## config.mk

```make
export PLATFORM = ihp-sg13g2
export DESIGN_NAME = host_line_packer_flat
export DESIGN_NICKNAME = d
export VERILOG_FILES = /design/src/rtl/host_line_pkg.sv /design/src/rtl/host_line_packer_if.sv /design/src/rtl/host_word_packer.sv /design/src/rtl/host_line_packer.sv /design/src/flat_wrapper.sv
export SDC_FILE = /design/constraint.sdc
export NUM_CORES = 2
export LEC_CHECK = 0
export BUFFER_PORTS_ARGS = -buffer_cell sg13g2_buf_4
export CAP_MARGIN = 10
export CORE_MARGIN = 20
export CORE_UTILIZATION = 59
export CTS_CLUSTER_DIAMETER = 50
export CTS_CLUSTER_SIZE = 6
export DETAILED_ROUTE_END_ITERATION = 10
export GPL_TIMING_DRIVEN = 0
export HOLD_SLACK_MARGIN = 0.05
export PLACE_DENSITY = 0.9
export SYNTH_ARGS = -nofsm -noshare
export SYNTH_HDL_FRONTEND = slang
export SYNTH_SLANG_ARGS = --single-unit
```

## constraint.sdc

```tcl
create_clock -name clk -period 3 [get_ports clk]
set_clock_uncertainty 0.2 [all_clocks]
set_input_delay 0.6 -clock clk [delete_from_list [all_inputs] [get_ports clk]]
set_output_delay 0.6 -clock clk [all_outputs]
set_load 0.1 [all_outputs]
```

## src/rtl/host_line_pkg.sv

```systemverilog
// host_line_pkg
//   Shared constants, types and the unpacker state enum for host_line_packer.
//   DEF_LINE_W / DEF_WORD_W are the default widths of the cache line and the
//   miner word; WORDS_PER_LINE and IDX_W are derived from them.
package host_line_pkg;

    localparam int DEF_LINE_W     = 512;
    localparam int DEF_WORD_W     = 32;
    localparam int WORDS_PER_LINE = DEF_LINE_W / DEF_WORD_W;
    localparam int IDX_W          = $clog2(WORDS_PER_LINE);

    typedef logic [DEF_LINE_W-1:0] line_t;
    typedef logic [DEF_WORD_W-1:0] word_t;
    typedef logic [IDX_W-1:0]      idx_t;

    // Unpacker: EMPTY = no line buffered, HOLD = a line is being handed out.
    typedef enum logic {
        EMPTY = 1'b0,
        HOLD  = 1'b1
    } rd_state_e;

endpackage

```

## src/rtl/host_line_packer_if.sv

```systemverilog
// host_line_packer_if
//   Bundles the miner-side word handshakes and the DMA line-side signals.
//   master : the packer (pops/pushes DMA lines, sources rd_word, sinks wr_word)
//   slave  : the environment (DMA FIFOs plus miner)
//   Signals: dma_rd_data/dma_empty/dma_rd_en, rd_word/rd_word_valid/rd_word_ready,
//            wr_word/wr_word_valid/wr_word_ready, flush/flush_ack,
//            dma_wr_data/dma_full/dma_wr_en.
interface host_line_packer_if #(
    parameter int LINE_W = host_line_pkg::DEF_LINE_W,
    parameter int WORD_W = host_line_pkg::DEF_WORD_W
);
    logic [LINE_W-1:0] dma_rd_data;
    logic              dma_empty;
    logic              dma_rd_en;
    logic [WORD_W-1:0] rd_word;
    logic              rd_word_valid;
    logic              rd_word_ready;
    logic [WORD_W-1:0] wr_word;
    logic              wr_word_valid;
    logic              wr_word_ready;
    logic              flush;
    logic              flush_ack;
    logic [LINE_W-1:0] dma_wr_data;
    logic              dma_full;
    logic              dma_wr_en;

    modport master (
        input  dma_rd_data, dma_empty, rd_word_ready, wr_word, wr_word_valid,
               flush, dma_full,
        output dma_rd_en, rd_word, rd_word_valid, wr_word_ready, flush_ack,
               dma_wr_data, dma_wr_en
    );

    modport slave (
        output dma_rd_data, dma_empty, rd_word_ready, wr_word, wr_word_valid,
               flush, dma_full,
        input  dma_rd_en, rd_word, rd_word_valid, wr_word_ready, flush_ack,
               dma_wr_data, dma_wr_en
    );
endinterface

```

## src/rtl/host_word_packer.sv

```systemverilog
// host_word_packer
//   Write path: packs miner words into cache lines and pushes them to the DMA
//   write channel; a flush pads a partial line with PAD_WORD and pushes it.
//   Ports: clk, rst_n (async, active-low), wr_word/wr_word_valid/wr_word_ready,
//          flush/flush_ack, dma_wr_data/dma_full/dma_wr_en.
module host_word_packer
    import host_line_pkg::*;
#(
    parameter int                LINE_W   = DEF_LINE_W,
    parameter int                WORD_W   = DEF_WORD_W,
    parameter logic [WORD_W-1:0] PAD_WORD = '0
) (
    input  logic              clk,
    input  logic              rst_n,
    input  logic [WORD_W-1:0] wr_word,
    input  logic              wr_word_valid,
    output logic              wr_word_ready,
    input  logic              flush,
    output logic              flush_ack,
    output logic [LINE_W-1:0] dma_wr_data,
    input  logic              dma_full,
    output logic              dma_wr_en
);
    localparam int N  = LINE_W / WORD_W;
    localparam int IW = $clog2(N);
    localparam logic [IW-1:0] LAST_IDX = IW'(N - 1);

    logic [LINE_W-1:0] line_q, line_d;
    logic [IW-1:0]     wr_idx_q, wr_idx_d;
    logic              pending_q, pending_d;
    logic              flush_mark_q, flush_mark_d;   // pending line was produced by a flush
    logic              flush_wait_q, flush_wait_d;   // flush parked behind a pending line
    logic              idle_ack_q, idle_ack_d;       // flush with nothing to emit

    logic              drain;
    logic              ready;
    logic              accept;
    logic              flush_req;
    logic [IW:0]       idx_after;                    // fill level including this cycle's word
    logic [N-1:0]      pad_mask;

    assign drain     = pending_q & ~dma_full;
    // Output gated during reset so the miner never sees ready while held.
    assign ready     = rst_n & (~pending_q | ~dma_full);
    assign accept    = wr_word_valid & ready;
    assign flush_req = flush | flush_wait_q;
    assign idx_after = {1'b0, wr_idx_q} + {{IW{1'b0}}, accept};

    // Slots at or beyond the fill level are padded on a flush.
    for (genvar gi = 0; gi < N; gi++) begin : g_pad
        assign pad_mask[gi] = ((IW+1)'(gi) >= idx_after);
    end

    always_comb begin
        line_d       = line_q;
        wr_idx_d     = wr_idx_q;
        pending_d    = pending_q & ~drain;
        flush_mark_d = flush_mark_q & ~drain;
        flush_wait_d = flush_wait_q;
        idle_ack_d   = 1'b0;

        if (accept) begin
            line_d[wr_idx_q*WORD_W +: WORD_W] = wr_word;
            if (wr_idx_q == LAST_IDX) begin
                pending_d = 1'b1;
                wr_idx_d  = '0;
            end else begin
                wr_idx_d = wr_idx_q + 1'b1;
            end
        end

        if (flush_req) begin
            if (pending_q) begin
                // Re-evaluate once the outstanding line has left.
                flush_wait_d = 1'b1;
            end else begin
                flush_wait_d = 1'b0;
                if (idx_after == (IW+1)'(N)) begin
                    // Word N-1 just completed the line: ack rides on its push.
                    flush_mark_d = 1'b1;
                end else if (idx_after != '0) begin
                    for (int k = 0; k < N; k++) begin
                        if (pad_mask[k]) begin
                            line_d[k*WORD_W +: WORD_W] = PAD_WORD;
                        end
                    end
                    pending_d    = 1'b1;
                    flush_mark_d = 1'b1;
                    wr_idx_d     = '0;
                end else begin
                    idle_ack_d = 1'b1;
                end
            end
        end
    end

    always_ff @(posedge clk or negedge rst_n) begin
        if (!rst_n) begin
            line_q       <= '0;
            wr_idx_q     <= '0;
            pending_q    <= 1'b0;
            flush_mark_q <= 1'b0;
            flush_wait_q <= 1'b0;
            idle_ack_q   <= 1'b0;
        end else begin
            line_q       <= line_d;
            wr_idx_q     <= wr_idx_d;
            pending_q    <= pending_d;
            flush_mark_q <= flush_mark_d;
            flush_wait_q <= flush_wait_d;
            idle_ack_q   <= idle_ack_d;
        end
    end

    assign wr_word_ready = ready;
    assign dma_wr_en     = drain;
    assign dma_wr_data   = line_q;
    assign flush_ack     = (drain & flush_mark_q) | idle_ack_q;

endmodule

```

## src/rtl/host_line_packer.sv

```systemverilog
// host_line_packer
//   Width adapter between 32-bit miner words and 512-bit DMA cache lines.
//   Read side (inline): pops a line, hands it out word 0 first, streams
//   back-to-back lines without a bubble. Write side: host_word_packer.
//   Ports: clk, rst_n (async, active-low), bus (host_line_packer_if.master),
//          rd_line_cnt / wr_line_cnt (line counters).
//   Build option: define HOST_LINE_PACKER_STATS_EN to build the wrapping line
//   counters; otherwise both counter outputs are tied to zero.
module host_line_packer
    import host_line_pkg::*;
#(
    parameter int                LINE_W   = DEF_LINE_W,
    parameter int                WORD_W   = DEF_WORD_W,
    parameter int                CNT_W    = 16,
    parameter logic [WORD_W-1:0] PAD_WORD = '0
) (
    input  logic                clk,
    input  logic                rst_n,
    host_line_packer_if.master  bus,
    output logic [CNT_W-1:0]    rd_line_cnt,
    output logic [CNT_W-1:0]    wr_line_cnt
);
    localparam int N  = LINE_W / WORD_W;
    localparam int IW = $clog2(N);
    localparam logic [IW-1:0] LAST_IDX = IW'(N - 1);

    // ---------------- unpacker ----------------
    rd_state_e         state_q, state_d;
    logic [LINE_W-1:0] rd_line_q, rd_line_d;
    logic [IW-1:0]     rd_idx_q, rd_idx_d;
    logic              rd_en;
    logic [WORD_W-1:0] rd_words [N];

    for (genvar gi = 0; gi < N; gi++) begin : g_rd_words
        assign rd_words[gi] = rd_line_q[gi*WORD_W +: WORD_W];
    end

    always_comb begin
        state_d   = state_q;
        rd_line_d = rd_line_q;
        rd_idx_d  = rd_idx_q;
        rd_en     = 1'b0;
        case (state_q)
            EMPTY: begin
                // rst_n gate keeps the pop quiet while reset is held.
                if (rst_n && !bus.dma_empty) begin
                    rd_en     = 1'b1;
                    rd_line_d = bus.dma_rd_data;
                    rd_idx_d  = '0;
                    state_d   = HOLD;
                end
            end
            HOLD: begin
                if (bus.rd_word_ready) begin
                    if (rd_idx_q == LAST_IDX) begin
                        rd_idx_d = '0;
                        if (!bus.dma_empty) begin
                            // Reload on the last handshake: no bubble between lines.
                            rd_en     = 1'b1;
                            rd_line_d = bus.dma_rd_data;
                        end else begin
                            state_d = EMPTY;
                        end
                    end else begin
                        rd_idx_d = rd_idx_q + 1'b1;
                    end
                end
            end
            default: state_d = EMPTY;
        endcase
    end

    always_ff @(posedge clk or negedge rst_n) begin
        if (!rst_n) begin
            state_q   <= EMPTY;
            rd_line_q <= '0;
            rd_idx_q  <= '0;
        end else begin
            state_q   <= state_d;
            rd_line_q <= rd_line_d;
            rd_idx_q  <= rd_idx_d;
        end
    end

    assign bus.dma_rd_en     = rd_en;
    assign bus.rd_word_valid = (state_q == HOLD);
    assign bus.rd_word       = (state_q == HOLD) ? rd_words[rd_idx_q] : '0;

    // ---------------- packer ----------------
    logic              wr_ready;
    logic              wr_en;
    logic              ack;
    logic [LINE_W-1:0] wr_data;

    host_word_packer #(
        .LINE_W   (LINE_W),
        .WORD_W   (WORD_W),
        .PAD_WORD (PAD_WORD)
    ) u_packer (
        .clk           (clk),
        .rst_n         (rst_n),
        .wr_word       (bus.wr_word),
        .wr_word_valid (bus.wr_word_valid),
        .wr_word_ready (wr_ready),
        .flush         (bus.flush),
        .flush_ack     (ack),
        .dma_wr_data   (wr_data),
        .dma_full      (bus.dma_full),
        .dma_wr_en     (wr_en)
    );

    assign bus.wr_word_ready = wr_ready;
    assign bus.dma_wr_en     = wr_en;
    assign bus.dma_wr_data   = wr_data;
    assign bus.flush_ack     = ack;

    // ---------------- line counters ----------------
`ifdef HOST_LINE_PACKER_STATS_EN
    logic [CNT_W-1:0] rd_cnt_q, rd_cnt_d;
    logic [CNT_W-1:0] wr_cnt_q, wr_cnt_d;

    always_comb begin
        rd_cnt_d = rd_cnt_q + CNT_W'(rd_en);
        wr_cnt_d = wr_cnt_q + CNT_W'(wr_en);
    end

    always_ff @(posedge clk or negedge rst_n) begin
        if (!rst_n) begin
            rd_cnt_q <= '0;
            wr_cnt_q <= '0;
        end else begin
            rd_cnt_q <= rd_cnt_d;
            wr_cnt_q <= wr_cnt_d;
        end
    end

    assign rd_line_cnt = rd_cnt_q;
    assign wr_line_cnt = wr_cnt_q;
`else
    assign rd_line_cnt = '0;
    assign wr_line_cnt = '0;
`endif

endmodule

```

## src/flat_wrapper.sv

```systemverilog
// flat-port wrapper written by rule: the top's interface ports become plain ports
module host_line_packer_flat import host_line_pkg::*;
#(
    parameter int                LINE_W   = DEF_LINE_W,
    parameter int                WORD_W   = DEF_WORD_W,
    parameter int                CNT_W    = 16,
    parameter logic [WORD_W-1:0] PAD_WORD = '0
)
  (clk, rst_n, rd_line_cnt, wr_line_cnt, bus_dma_rd_data, bus_dma_empty, bus_rd_word_ready, bus_wr_word, bus_wr_word_valid, bus_flush, bus_dma_full, bus_dma_rd_en, bus_rd_word, bus_rd_word_valid, bus_wr_word_ready, bus_flush_ack, bus_dma_wr_data, bus_dma_wr_en);
  host_line_packer_if #(.LINE_W(LINE_W), .WORD_W(WORD_W)) bus_i ();
  input  logic clk;
  input  logic rst_n;
  output logic [CNT_W-1:0] rd_line_cnt;
  output logic [CNT_W-1:0] wr_line_cnt;
  input wire logic [$bits(bus_i.dma_rd_data)-1:0] bus_dma_rd_data;
  input wire logic [$bits(bus_i.dma_empty)-1:0] bus_dma_empty;
  input wire logic [$bits(bus_i.rd_word_ready)-1:0] bus_rd_word_ready;
  input wire logic [$bits(bus_i.wr_word)-1:0] bus_wr_word;
  input wire logic [$bits(bus_i.wr_word_valid)-1:0] bus_wr_word_valid;
  input wire logic [$bits(bus_i.flush)-1:0] bus_flush;
  input wire logic [$bits(bus_i.dma_full)-1:0] bus_dma_full;
  output wire logic [$bits(bus_i.dma_rd_en)-1:0] bus_dma_rd_en;
  output wire logic [$bits(bus_i.rd_word)-1:0] bus_rd_word;
  output wire logic [$bits(bus_i.rd_word_valid)-1:0] bus_rd_word_valid;
  output wire logic [$bits(bus_i.wr_word_ready)-1:0] bus_wr_word_ready;
  output wire logic [$bits(bus_i.flush_ack)-1:0] bus_flush_ack;
  output wire logic [$bits(bus_i.dma_wr_data)-1:0] bus_dma_wr_data;
  output wire logic [$bits(bus_i.dma_wr_en)-1:0] bus_dma_wr_en;
  assign bus_i.dma_rd_data = bus_dma_rd_data;
  assign bus_i.dma_empty = bus_dma_empty;
  assign bus_i.rd_word_ready = bus_rd_word_ready;
  assign bus_i.wr_word = bus_wr_word;
  assign bus_i.wr_word_valid = bus_wr_word_valid;
  assign bus_i.flush = bus_flush;
  assign bus_i.dma_full = bus_dma_full;
  assign bus_dma_rd_en = bus_i.dma_rd_en;
  assign bus_rd_word = bus_i.rd_word;
  assign bus_rd_word_valid = bus_i.rd_word_valid;
  assign bus_wr_word_ready = bus_i.wr_word_ready;
  assign bus_flush_ack = bus_i.flush_ack;
  assign bus_dma_wr_data = bus_i.dma_wr_data;
  assign bus_dma_wr_en = bus_i.dma_wr_en;
  host_line_packer #(.LINE_W(LINE_W), .WORD_W(WORD_W), .CNT_W(CNT_W), .PAD_WORD(PAD_WORD)) u_core (.clk(clk), .rst_n(rst_n), .bus(bus_i), .rd_line_cnt(rd_line_cnt), .wr_line_cnt(wr_line_cnt));
endmodule
```

## ihp-sg13g2_excerpts/config.mk

```make
# From ihp-sg13g2/config.mk (excerpt)
# The design's config.mk overrides what is set with ?=.
export DONT_USE_CELLS += \
sg13g2_lgcp_1 \
sg13g2_sighold \
sg13g2_slgcp_1 \
sg13g2_dfrbp_2
export CORE_MARGIN ?= 17.5
export PLACE_DENSITY ?= 0.65
export MIN_ROUTING_LAYER    ?= Metal2
export MAX_ROUTING_LAYER    ?= Metal5
```

## ihp-sg13g2_excerpts/tech.lef

```lef
# From ihp-sg13g2/lef/sg13g2_tech.lef (excerpt)
LAYER Metal1
  TYPE ROUTING ;
  DIRECTION HORIZONTAL ;
  PITCH 0.42 ;
  WIDTH 0.16 ;
END Metal1
LAYER Metal2
  TYPE ROUTING ;
  DIRECTION VERTICAL ;
  PITCH 0.48 ;
  WIDTH 0.20 ;
END Metal2
LAYER Metal3
  TYPE ROUTING ;
  DIRECTION HORIZONTAL ;
  PITCH 0.42 ;
  WIDTH 0.20 ;
END Metal3
LAYER Metal4
  TYPE ROUTING ;
  DIRECTION VERTICAL ;
  PITCH 0.48 ;
  WIDTH 0.20 ;
END Metal4
LAYER Metal5
  TYPE ROUTING ;
  DIRECTION HORIZONTAL ;
  PITCH 0.42 ;
  WIDTH 0.20 ;
END Metal5
# From ihp-sg13g2/lef/sg13g2_stdcell.lef (excerpt)
SITE CoreSite
  CLASS CORE ;
  SIZE 0.48 BY 3.78 ;
END CoreSite
```

## ihp-sg13g2_excerpts/setRC.tcl

```tcl
# From ihp-sg13g2/setRC.tcl (excerpt)
# Resistance in kohm and capacitance in pF, per um of wire. Final timing uses extracted values instead.
set_layer_rc -layer Metal2 -resistance 2.53519E-03 -capacitance 1.69121E-04
set_layer_rc -layer Metal3 -resistance 1.54329E-03 -capacitance 1.82832E-04
set_layer_rc -layer Metal4 -resistance 6.31424E-04 -capacitance 1.66454E-04
set_layer_rc -layer Metal5 -resistance 6.84051E-04 -capacitance 8.57431E-05
set_wire_rc -signal -resistance 2.07259E-03 -capacitance 1.73072E-04
set_wire_rc -clock -resistance 2.48603E-03 -capacitance 1.44812E-04
```

## ihp-sg13g2_excerpts/cells.lib

```liberty
/* Parts of the Liberty data used for synthesis and timing (excerpt, values as in the source).
   Cells: for some kinds of gate, the type with the most instances after synthesis. Some cells of
   the worst setup path after layout are included. Some of that path's arcs have their delay table,
   in full. Further tables are examples, with their first few index points only. Other cells,
   attributes and tables are omitted. */
/* ihp-sg13g2/lib/sg13g2_stdcell_typ_1p20V_25C.lib */
library (sg13g2_stdcell_typ_1p20V_25C) {
  delay_model : table_lookup;
  capacitive_load_unit (1,pf);
  leakage_power_unit : "1pW";
  time_unit : "1ns";
  voltage_unit : "1V";
  input_threshold_pct_fall : 50;
  input_threshold_pct_rise : 50;
  nom_temperature : 25;
  nom_voltage : 1.2;
  output_threshold_pct_fall : 50;
  output_threshold_pct_rise : 50;
  slew_lower_threshold_pct_fall : 20;
  slew_lower_threshold_pct_rise : 20;
  slew_upper_threshold_pct_fall : 80;
  slew_upper_threshold_pct_rise : 80;
  operating_conditions (sg13g2_stdcell_typ_1p20V_25C) {
    process : 1;
    temperature : 25;
    voltage : 1.2;
  }
  lu_table_template (TIMING_DELAY_7x7ds1) {
    variable_1 : input_net_transition;
    variable_2 : total_output_net_capacitance;
  }
  power_lut_template (passive_POWER_7x1ds1) {
    variable_1 : input_transition_time;
  }
  cell (sg13g2_a21oi_1) {
    area : 9.072;
    cell_leakage_power : 114.477;
    pin (Y) {
      direction : "output";
      function : "!((A1*A2)+B1)";
      max_capacitance : 0.3;
    }
    pin (A1) {
      direction : "input";
      capacitance : 0.00301392;
    }
    pin (A2) {
      direction : "input";
      capacitance : 0.00304949;
    }
    pin (B1) {
      direction : "input";
      capacitance : 0.00287829;
    }
  }
  cell (sg13g2_buf_2) {
    area : 9.072;
    cell_leakage_power : 181.545;
    pin (X) {
      direction : "output";
      function : "A";
      max_capacitance : 0.6;
      timing () {
        related_pin : "A";
        timing_sense : positive_unate;
        timing_type : combinational;
        cell_rise (TIMING_DELAY_7x7ds1) {
          index_1 ("0.0186, 0.0966, 0.174, 0.3294, 0.6408, 1.263, 2.5074");
          index_2 ("0.001, 0.0468, 0.078, 0.1296, 0.216, 0.36, 0.6");
          values ( \
            "0.0560683, 0.126202, 0.169967, 0.241918, 0.362315, 0.562233, 0.895548", \
            "0.0935084, 0.164723, 0.20844, 0.280341, 0.400506, 0.601202, 0.934418", \
            "0.117733, 0.190429, 0.234213, 0.306203, 0.42641, 0.626761, 0.960431", \
            "0.152792, 0.229717, 0.272788, 0.344359, 0.46425, 0.664215, 0.997503", \
            "0.200937, 0.287749, 0.330368, 0.401223, 0.520785, 0.719891, 1.05289", \
            "0.26609, 0.368462, 0.411913, 0.48229, 0.601108, 0.800279, 1.13212", \
            "0.354724, 0.48041, 0.528316, 0.600564, 0.719995, 0.917843, 1.24889" \
          );
        }
      }
    }
    pin (A) {
      direction : "input";
      capacitance : 0.00261926;
    }
  }
  cell (sg13g2_dfrbpq_1) {
    area : 48.9888;
    cell_leakage_power : 510.516;
    pin (Q) {
      direction : "output";
      function : "IQ";
      max_capacitance : 0.3;
      timing () {
        related_pin : "CLK";
        timing_sense : non_unate;
        timing_type : rising_edge;
        cell_rise (TIMING_DELAY_7x7ds1) {
          index_1 ("0.0186, 0.0966, 0.174, 0.3294, 0.6408, 1.263, 2.5074");
          index_2 ("0.001, 0.0234, 0.039, 0.0648, 0.108, 0.18, 0.3");
          values ( \
            "0.156312, 0.221556, 0.264872, 0.336742, 0.456284, 0.655461, 0.98727", \
            "0.193883, 0.259702, 0.303134, 0.374646, 0.494267, 0.693571, 1.02603", \
            "0.219552, 0.28525, 0.328671, 0.400172, 0.519756, 0.718981, 1.05283", \
            "0.258003, 0.323679, 0.367198, 0.438686, 0.558207, 0.75734, 1.0894", \
            "0.313349, 0.378983, 0.422406, 0.494019, 0.613563, 0.812697, 1.14462", \
            "0.389671, 0.455303, 0.498808, 0.570266, 0.689911, 0.889149, 1.22102", \
            "0.492522, 0.55849, 0.601935, 0.673454, 0.793027, 0.992345, 1.32417" \
          );
        }
      }
    }
    pin (CLK) {
      direction : "input";
      capacitance : 0.00276968;
      internal_power () {
        rise_power (passive_POWER_7x1ds1) {
          index_1 ("0.0186, 0.0966, 0.174");
          values ( \
            "0.0110468, 0.0106605, 0.0106869" \
          );
        }
      }
    }
    pin (D) {
      direction : "input";
      capacitance : 0.00141962;
    }
    pin (RESET_B) {
      direction : "input";
      capacitance : 0.00508666;
    }
    ff (IQ,IQN) {
      clear : "RESET_B'";
      clocked_on : "CLK";
      next_state : "D";
    }
  }
  cell (sg13g2_mux2_1) {
    area : 18.144;
    cell_leakage_power : 246.339;
    pin (X) {
      direction : "output";
      function : "(!S*A0)+(S*A1)";
      max_capacitance : 0.3;
    }
    pin (A0) {
      direction : "input";
      capacitance : 0.00278055;
    }
    pin (A1) {
      direction : "input";
      capacitance : 0.00288461;
    }
    pin (S) {
      direction : "input";
      capacitance : 0.00505031;
    }
  }
  cell (sg13g2_nand2_1) {
    area : 7.2576;
    cell_leakage_power : 81.2456;
    pin (Y) {
      direction : "output";
      function : "!(A*B)";
      max_capacitance : 0.3;
    }
    pin (A) {
      direction : "input";
      capacitance : 0.00288593;
    }
    pin (B) {
      direction : "input";
      capacitance : 0.00297812;
    }
  }
}
```

# Yosys cells after proc, flatten, opt, wreduce, memory -nomap -nowiden
# Index checks and enable logic that the tools add are counted.
totals:
  regBits: 1037
  out_inout_bits: 581
classes:
  addsub: 4
  order_cmp: 17
  eq_ne: 7
  shift: 2
  muxes: 64
  n_bitwise: 14
  n_reduce_logical: 5
ops:
  columns: ["operator", "n"]
  rows:
  - ["$mux W512", 9]
  - ["$pmux W512 S2", 1]
  - ["$mux W32", 19]
  - ["$bwmux W512", 1]
  - ["$shift A32 B34 Y512 const A", 1]
  - ["$shiftx A32 B34 Y512", 1]
  - ["$bmux W32 S4", 1]
  - ["$ge A4 B5 Y1 const A", 8]
  - ["$mux W4", 9]
  - ["$neg A9 Y34", 1]
  - ["$mux W1", 21]
  - ["$ge A3 B5 Y1 const A", 4]
  - ["$ge A1 B5 Y1 const A", 2]
  - ["$ge A2 B5 Y1 const A", 2]
  - ["$add A4 B1 Y4 const B", 2]
  - ["$eq A4 B4 Y1 const B", 2]
  - ["$pmux W4 S2", 1]
  - ["$and A1 B1 Y1", 6]
  - ["$ne A2 B2 Y1 const B", 3]
  - ["$add A4 B1 Y5", 1]
  - ["$eq A5 B5 Y1 const B", 1]
  - ["$ge A5 B5 Y1 const B", 1]
  - ["$not A4 Y5", 1]
  - ["$reduce_bool A5 Y1", 1]
  - ["other kinds (8)", 14]

# Logic depth before layout (Yosys ltp)
logic_depth:
  word_depth: 11
  depth_mapped: 9

# Cells and area by module
# A second synthesis with hierarchy kept.
unflattened:
  hier_cells: 4195
  area_unflattened_um2: 89865.5
modules_own_cells:
  columns: ["mod", "instances", "cells_per_inst", "area_per_inst_um2", "seq_area_each_um2"]
  rows:
  - ["host_word_packer", 1, 2453, 45467.7, 25474.2]
  - ["host_line_packer", 1, 1742, 44397.8, 25327.2]

# Worst setup path before layout
# Ideal clock, no wire load.
synth_timing:
  kind: "input to output"
  from: "in bus_dma_full"
  to: "out bus_flush_ack"
  arrival_ns: 1.788
  required_ns: 2.200
  path_slack_ns: 0.412
  path_stages: 2
  cell_sequence: "nor2_1 -> a21o_1"
synth_via:
  elab_chain_len: 4
synth_rtl:
  columns: ["item", "line_no", "text"]
  rows:
  - ["start: declaration", "flat_wrapper.sv:21", "input wire logic [$bits(bus_i.dma_full)-1:0] bus_dma_full;"]
  - ["$not A1 Y1", "host_word_packer.sv:42", "assign drain = pending_q & ~dma_full;"]
  - ["$and A1 B1 Y1", "host_word_packer.sv:42", null]
  - ["$and A1 B1 Y1", "host_word_packer.sv:118", "assign flush_ack = (drain & flush_mark_q) | idle_ack_q;"]
  - ["$or A1 B1 Y1", "host_word_packer.sv:118", null]
  - ["end: declaration", "flat_wrapper.sv:26", "output wire logic [$bits(bus_i.flush_ack)-1:0] bus_flush_ack;"]
# No other way between the ends.

# Worst setup path after layout
layout_timing:
  from: "reg u_core.rd_idx_q[2]"
  to: "out bus_rd_word[11]"
layout_via:
  elab_chain_len: 5
layout_rtl:
  columns: ["item", "line_no", "text"]
  rows:
  - ["start: declaration", "host_line_packer.sv:30", "logic [IW-1:0] rd_idx_q, rd_idx_d;"]
  - ["start signal: assignment", "host_line_packer.sv:81", "rd_idx_q <= rd_idx_d;"]
  - ["$not A4 Y5 (implied by the code)", "host_line_packer.sv:87", "assign bus.rd_word = (state_q == HOLD) ? rd_words[rd_idx_q] : '0;"]
  - ["$bmux W32 S4", "host_line_packer.sv:87", null]
  - ["$mux W32 (implied by the code) (2 in a row)", "host_line_packer.sv:87", null]
  - ["$mux W32", "host_line_packer.sv:87", null]
  - ["end: declaration", "flat_wrapper.sv:23", "output wire logic [$bits(bus_i.rd_word)-1:0] bus_rd_word;"]
# No other way between the ends. The select of a mux whose other input is x is not followed.

# Use of the excerpt's cells after synthesis
synth_cells_by_type:
  columns: ["cell_type", "n", "area_um2"]
  rows:
  - ["dfrbpq_1", 1037, 50801.4]
  - ["nand2_1", 805, 5842.4]
  - ["mux2_1", 609, 11049.7]
  - ["a21oi_1", 232, 2104.7]
  - ["buf_2", 153, 1388.0]
  - ["types not in the excerpt (33)", 922, 14811.5]
  - ["total", 3758, 85997.6]

# Worst setup path after layout, arc by arc
# Extracted parasitics: loads include the wires, and delays are computed at the effective capacitance, not at the whole load.
layout_path_start:
  kind: "register to output"
  launch_clk_at_ns: 0.4130
layout_path_arcs:
  columns: ["cell_type", "pins", "edge_in_out", "input_wire_delay_ns", "input_transition_ns", "fanout", "load_pF", "cell_delay_ns", "t_out_ns"]
  rows:
  - ["dfrbpq_1", "CLK to Q", "rise to rise", 0.0000, 0.0224, 1, 0.0105, 0.1856, 0.5987]
  - ["buf_8", "A to X", "rise to rise", 0.0001, 0.0518, 8, 0.0578, 0.0938, 0.6926]
  - ["buf_2", "A to X", "rise to rise", 0.0001, 0.0416, 8, 0.0952, 0.2032, 0.8958]
  - ["buf_2", "A to X", "rise to rise", 0.0044, 0.1987, 3, 0.0544, 0.2068, 1.1071]
  - ["buf_4", "A to X", "rise to rise", 0.0010, 0.1187, 8, 0.1111, 0.2092, 1.3173]
  - ["mux4_1", "S0 to X", "rise to fall", 0.0022, 0.1222, 1, 0.0136, 0.2881, 1.6076]
  - ["a22oi_1", "B1 to Y", "fall to rise", 0.0003, 0.0711, 1, 0.0129, 0.1497, 1.7576]
  - ["nand2_1", "A to Y", "rise to fall", 0.0002, 0.1448, 1, 0.0228, 0.1836, 1.9415]
  - ["buf_4", "A to X", "fall to fall", 0.0009, 0.1570, 1, 0.1049, 0.1914, 2.1338]
layout_path_end:
  arrival_ns: 2.1353
  required_ns: 2.2000
  path_slack_ns: 0.0647

==> parameters.txt <==
Parameter                              Value

Outcome
  Status    finished with violations
  Failing checks    fanout limit

Yosys
  Post-synthesis instance area    0.08601 sq mm
  Per-instance average area after synthesis    22.89 sq um
  Part of the Yosys area used for sequential elements    59.07%
  Number of library cell types mapped by synthesis    38
  Cells after Synth    3758
  Count of warnings emitted by yosys    1
  Count of state elements after synthesis    1037

Cells and area
  Most frequent cells in the layout    buf_4, dfrbpq_1, nand2_1
  Share of final-layout standard cells stronger than drive strength 1    30.20%
  Fin cells    5584
  Layout area overhead    35.36%
  Final layout net count    6105
  Filler Cells Inserted    4069
  Commonest non-fill, non-tap cell in the layout    buf_4

Timing
  Normalized max-slew margin    about four fifths
  Number of max-slew violations in the final report    0
  Worst path setup slack after routing    around 0.065 ns
  Final Hold Slack    0.09430 ns
  Final Hold Violating Endpoints    0
  Pins over their fanout limit    1
  Time the worst path needs with I/O delays and setup    2.935 ns
  Post-Route Setup TNS    0 ns
  Worst-Margin Slew    0.4926 ns
  Crit share post-route    just under 100%
  Setup violators final    0
  Highest achievable clock rate    0.3407 GHz

CTS
  Number of buffers created by CTS    228
  Clock Tree Buf Depth    4
  Register clock-pin slew on the reported worst setup and hold paths    0.02 ns
  Clock network latency to the later pin of the worst-skew pair    0.42 ns
  Number of levels the H-tree was split into    5
  Hold buffer count at CTS    0
  TritonCTS clock tree    done
  Buffer type at the clock tree root    buf_16
  Total setup buffers inserted after CTS    0
  Total clock sinks    1037

Critical path
  Number of cells on the worst reg-to-reg path    11
  Crit path arrival time    2.14 ns
  Reg-to-Reg End    u_core.u_packer.dma_wr_data[492]
  Required time of the worst setup path    roughly 2.2 ns
  Crit Path Max Fanout    8
  Cell breakdown of the critical path    buf_8 > buf_2 > buf_2 > buf_4 > mux4_1 > a22oi_1 > nand2_1 > buf_4
  Origin of the critical flop-to-flop path    u_core.u_packer.wr_idx_q[0]
  Crit. End Element    primary output
  Critical path startpoint category    flop
  Delay of the slowest critical-path stage    ~0.29 ns
  Slowest stage cell, crit path    mux4_1
  Register-to-Register Setup Slack    0.60 ns
  CP Class    reg2out

Route
  Residual DRC count    0
  1st-iter DRT viols    5345
  First-pass iteration count of the detailed router    5
  Wire length on Metal3    128.0 mm
  Metal4 WL    44.69 mm
  Routed length per instance    57.02 microns
  Antenna Violating Nets Remaining    0
  Number of vias per cell after detailed routing    7.900
  Routed wire length    318.4 mm
  Detailed-route via count    44115
  Metal2 routed wirelength after detailed routing    142.2 mm

Global routing
  Pin count of the biggest net entering global routing    17
  GRT Overall Usage    22.26%
  Via count of the first global-routing pass    41718
  Wire length of the first global-routing pass    about 430 mm
  Gr ovfl total    0
  Number of antenna violations at the first check in global routing    1

Power and ir drop
  Part of the power in combinational logic    23.6%
  Clock power share    about a third
  Power density relative to cell area    434.1 mW/mm^2
  Peak VDD IR    approximately 6900 uV
  Leak pwr    approximately 3.1 uW
  Proportion of total power due to net switching    26.78%
  Part of the power in registers    42.6%
  Net switching power of the design    roughly 14000 uW
  Internal power component    37010 uW

Job
  Max Cap Viol    0

Placed design
  PortBufs    about 1100
  Post-DP HPWL    224.4 mm
  Post-placement setup slack    -1.184 ns
  Placer congestion estimate    0.6405
  Cell total after placement    5326

Floorplanning
  Die Height    ~420 microns
  Overall die width    421.8 microns
  Standard-cell rows    100
  Top-level port count    1132
  Core area    0.1442 sq mm
  Initial core utilization    59.63%
  Tapcell count    0
  Floorplan die area    about 0.18 sq mm

Min path
  Worst-case hold path end point    u_core.u_packer.flush_mark_q
  Worst hold path startpoint    u_core.u_packer.flush_mark_q
  Hold Crit Depth    2
  Class of the worst hold path    reg2reg
==> metal layers <==
layer   part of all wire, %  vias to the layer above  track usage (%)
Metal5                  1.1                        -           0.5787
Metal4                   14                      201            6.487
Metal3                   40                     4277            31.79
Metal2                   45                    21970            52.86
Metal1                    -                    17667                -
==> sequential cells by signal (all words and copies together) (netlist names), 4 cells and up <==
| register | flops |
|---|---|
| u_core.rd_line_q | 512 |
| u_core.u_packer.dma_wr_data | 512 |
| u_core.rd_idx_q | 4 |
| u_core.u_packer.wr_idx_q | 4 |
==> Yosys cell counts, drive strengths merged <==
cell type / n / area (sq um)
xor2: 2 / 29.03
a221oi: 6 / 87.09
a21o: 35 / 444.5
nor2b: 71 / 651.4
or3: 1 / 12.70
dfrbpq: 1037 / 50800
nand4: 15 / 163.3
nor2: 12 / 90.72
mux2: 609 / 11050
inv: 6 / 34.47
a21oi: 232 / 2105
and2: 78 / 707.6
nor4: 16 / 261.3
tielo: 1 / 7.258
nand3: 4 / 36.29
xnor2: 2 / 29.03
nand2b: 8 / 88.91
a22oi: 226 / 2452
and4: 1 / 14.52
and3: 1 / 12.70
nor3: 9 / 103.4
buf: 430 / 5877
o21ai: 16 / 145.2
or4: 1 / 14.52
or2: 3 / 27.22
mux4: 128 / 4877
nand2: 808 / 5875
==> worst max path at each step <==
stage / startpoint / endpoint / slack [ns] / depth (start not counted)
after floorplan: bus_dma_full / bus_flush_ack / 0.41 / 2
after global placement: rst_n / u_core.u_packer.dma_wr_data[433] / -4.95 / 1
after detailed placement: rst_n / u_core.rd_line_q[445] / -1.18 / 15
after CTS: u_core.bus.rd_word_valid / bus_rd_word[12] / 0.0006 / 10
after global routing: u_core.bus.rd_word_valid / bus_rd_word[11] / -0.001 / 11
final: u_core.rd_idx_q[2] / bus_rd_word[11] / 0.06 / 8
==> layout make-up <==
type / count / area (sq um) / share of cell area [%]
antenna: 1 / 5.443 / 0.004675
buffer: 430 / 5900 / 5.068
clock buffer: 243 / 10980 / 9.430
clock inverter: 16 / 114.3 / 0.09818
inverter: 6 / 34.47 / 0.02961
multi-input combinational: 2284 / 29300 / 25.17
sequential: 1037 / 50800 / 43.64
tie: 32 / 232.2 / 0.1995
timing repair buffer: 1535 / 19050 / 16.37
==> stage by stage <==
| stage | utilization [%] | power [uW] | area [sq um] |
|---|---|---|---|
| 2_1_floorplan | - | 28710 | 86230 |
| 3_3_place_gp | 70.51 | 32500 | 101700 |
| 3_5_place_dp | 72.88 | 32820 | 105100 |
| 4_1_cts | 80.64 | 49960 | 116300 |
| 5_1_grt | 80.71 | 51120 | 116400 |
| 6_report | 80.71 | 50540 | 116400 |
==> logic make-up (layout without fill, tap and decap cells) <==
family / after synthesis / in the layout / share of synthesized area (%)
AO/OA/AOI/OAI: 515 / 515 / 6.085
XOR/XNOR: 4 / 4 / 0.06751
buffers and inverters: 436 / 2230 / 6.874
flip-flops: 1037 / 1037 / 59.07
multiplexers: 737 / 737 / 18.52
other: 1 / 33 / 0.008439
AND/OR/NAND/NOR: 1028 / 1028 / 9.372
==> critical path: cells and delay by family, from the launching register on <==
| family | cells | cell delay [ns] |
|---|---|---|
| flip-flops | 1 | 0.19 |
| multiplexers | 1 | 0.29 |
| AO/OA/AOI/OAI | 1 | 0.15 |
| buffers and inverters | 5 | 0.90 |
| AND/OR/NAND/NOR | 1 | 0.18 |
==> what timing repair did <==
item                                    4_1_cts  5_1_grt
resized for setup                            46       22
endpoints found under the setup margin      921       27
pin swaps                                     1        1
==> power groups by stage <==
| stage | logic (uW) | registers (uW) | clock network (uW) |
|---|---|---|---|
| 2_1_floorplan | 5660 | 23000 | 0 |
| 3_3_place_gp | 10600 | 21900 | 0 |
| 3_5_place_dp | 11300 | 21500 | 0 |
| 4_1_cts | 11600 | 21500 | 16800 |
| 5_1_grt | 12200 | 21600 | 17400 |
| 6_report | 11900 | 21500 | 17100 |
No activity file was read; power rests on OpenSTA's default activity.
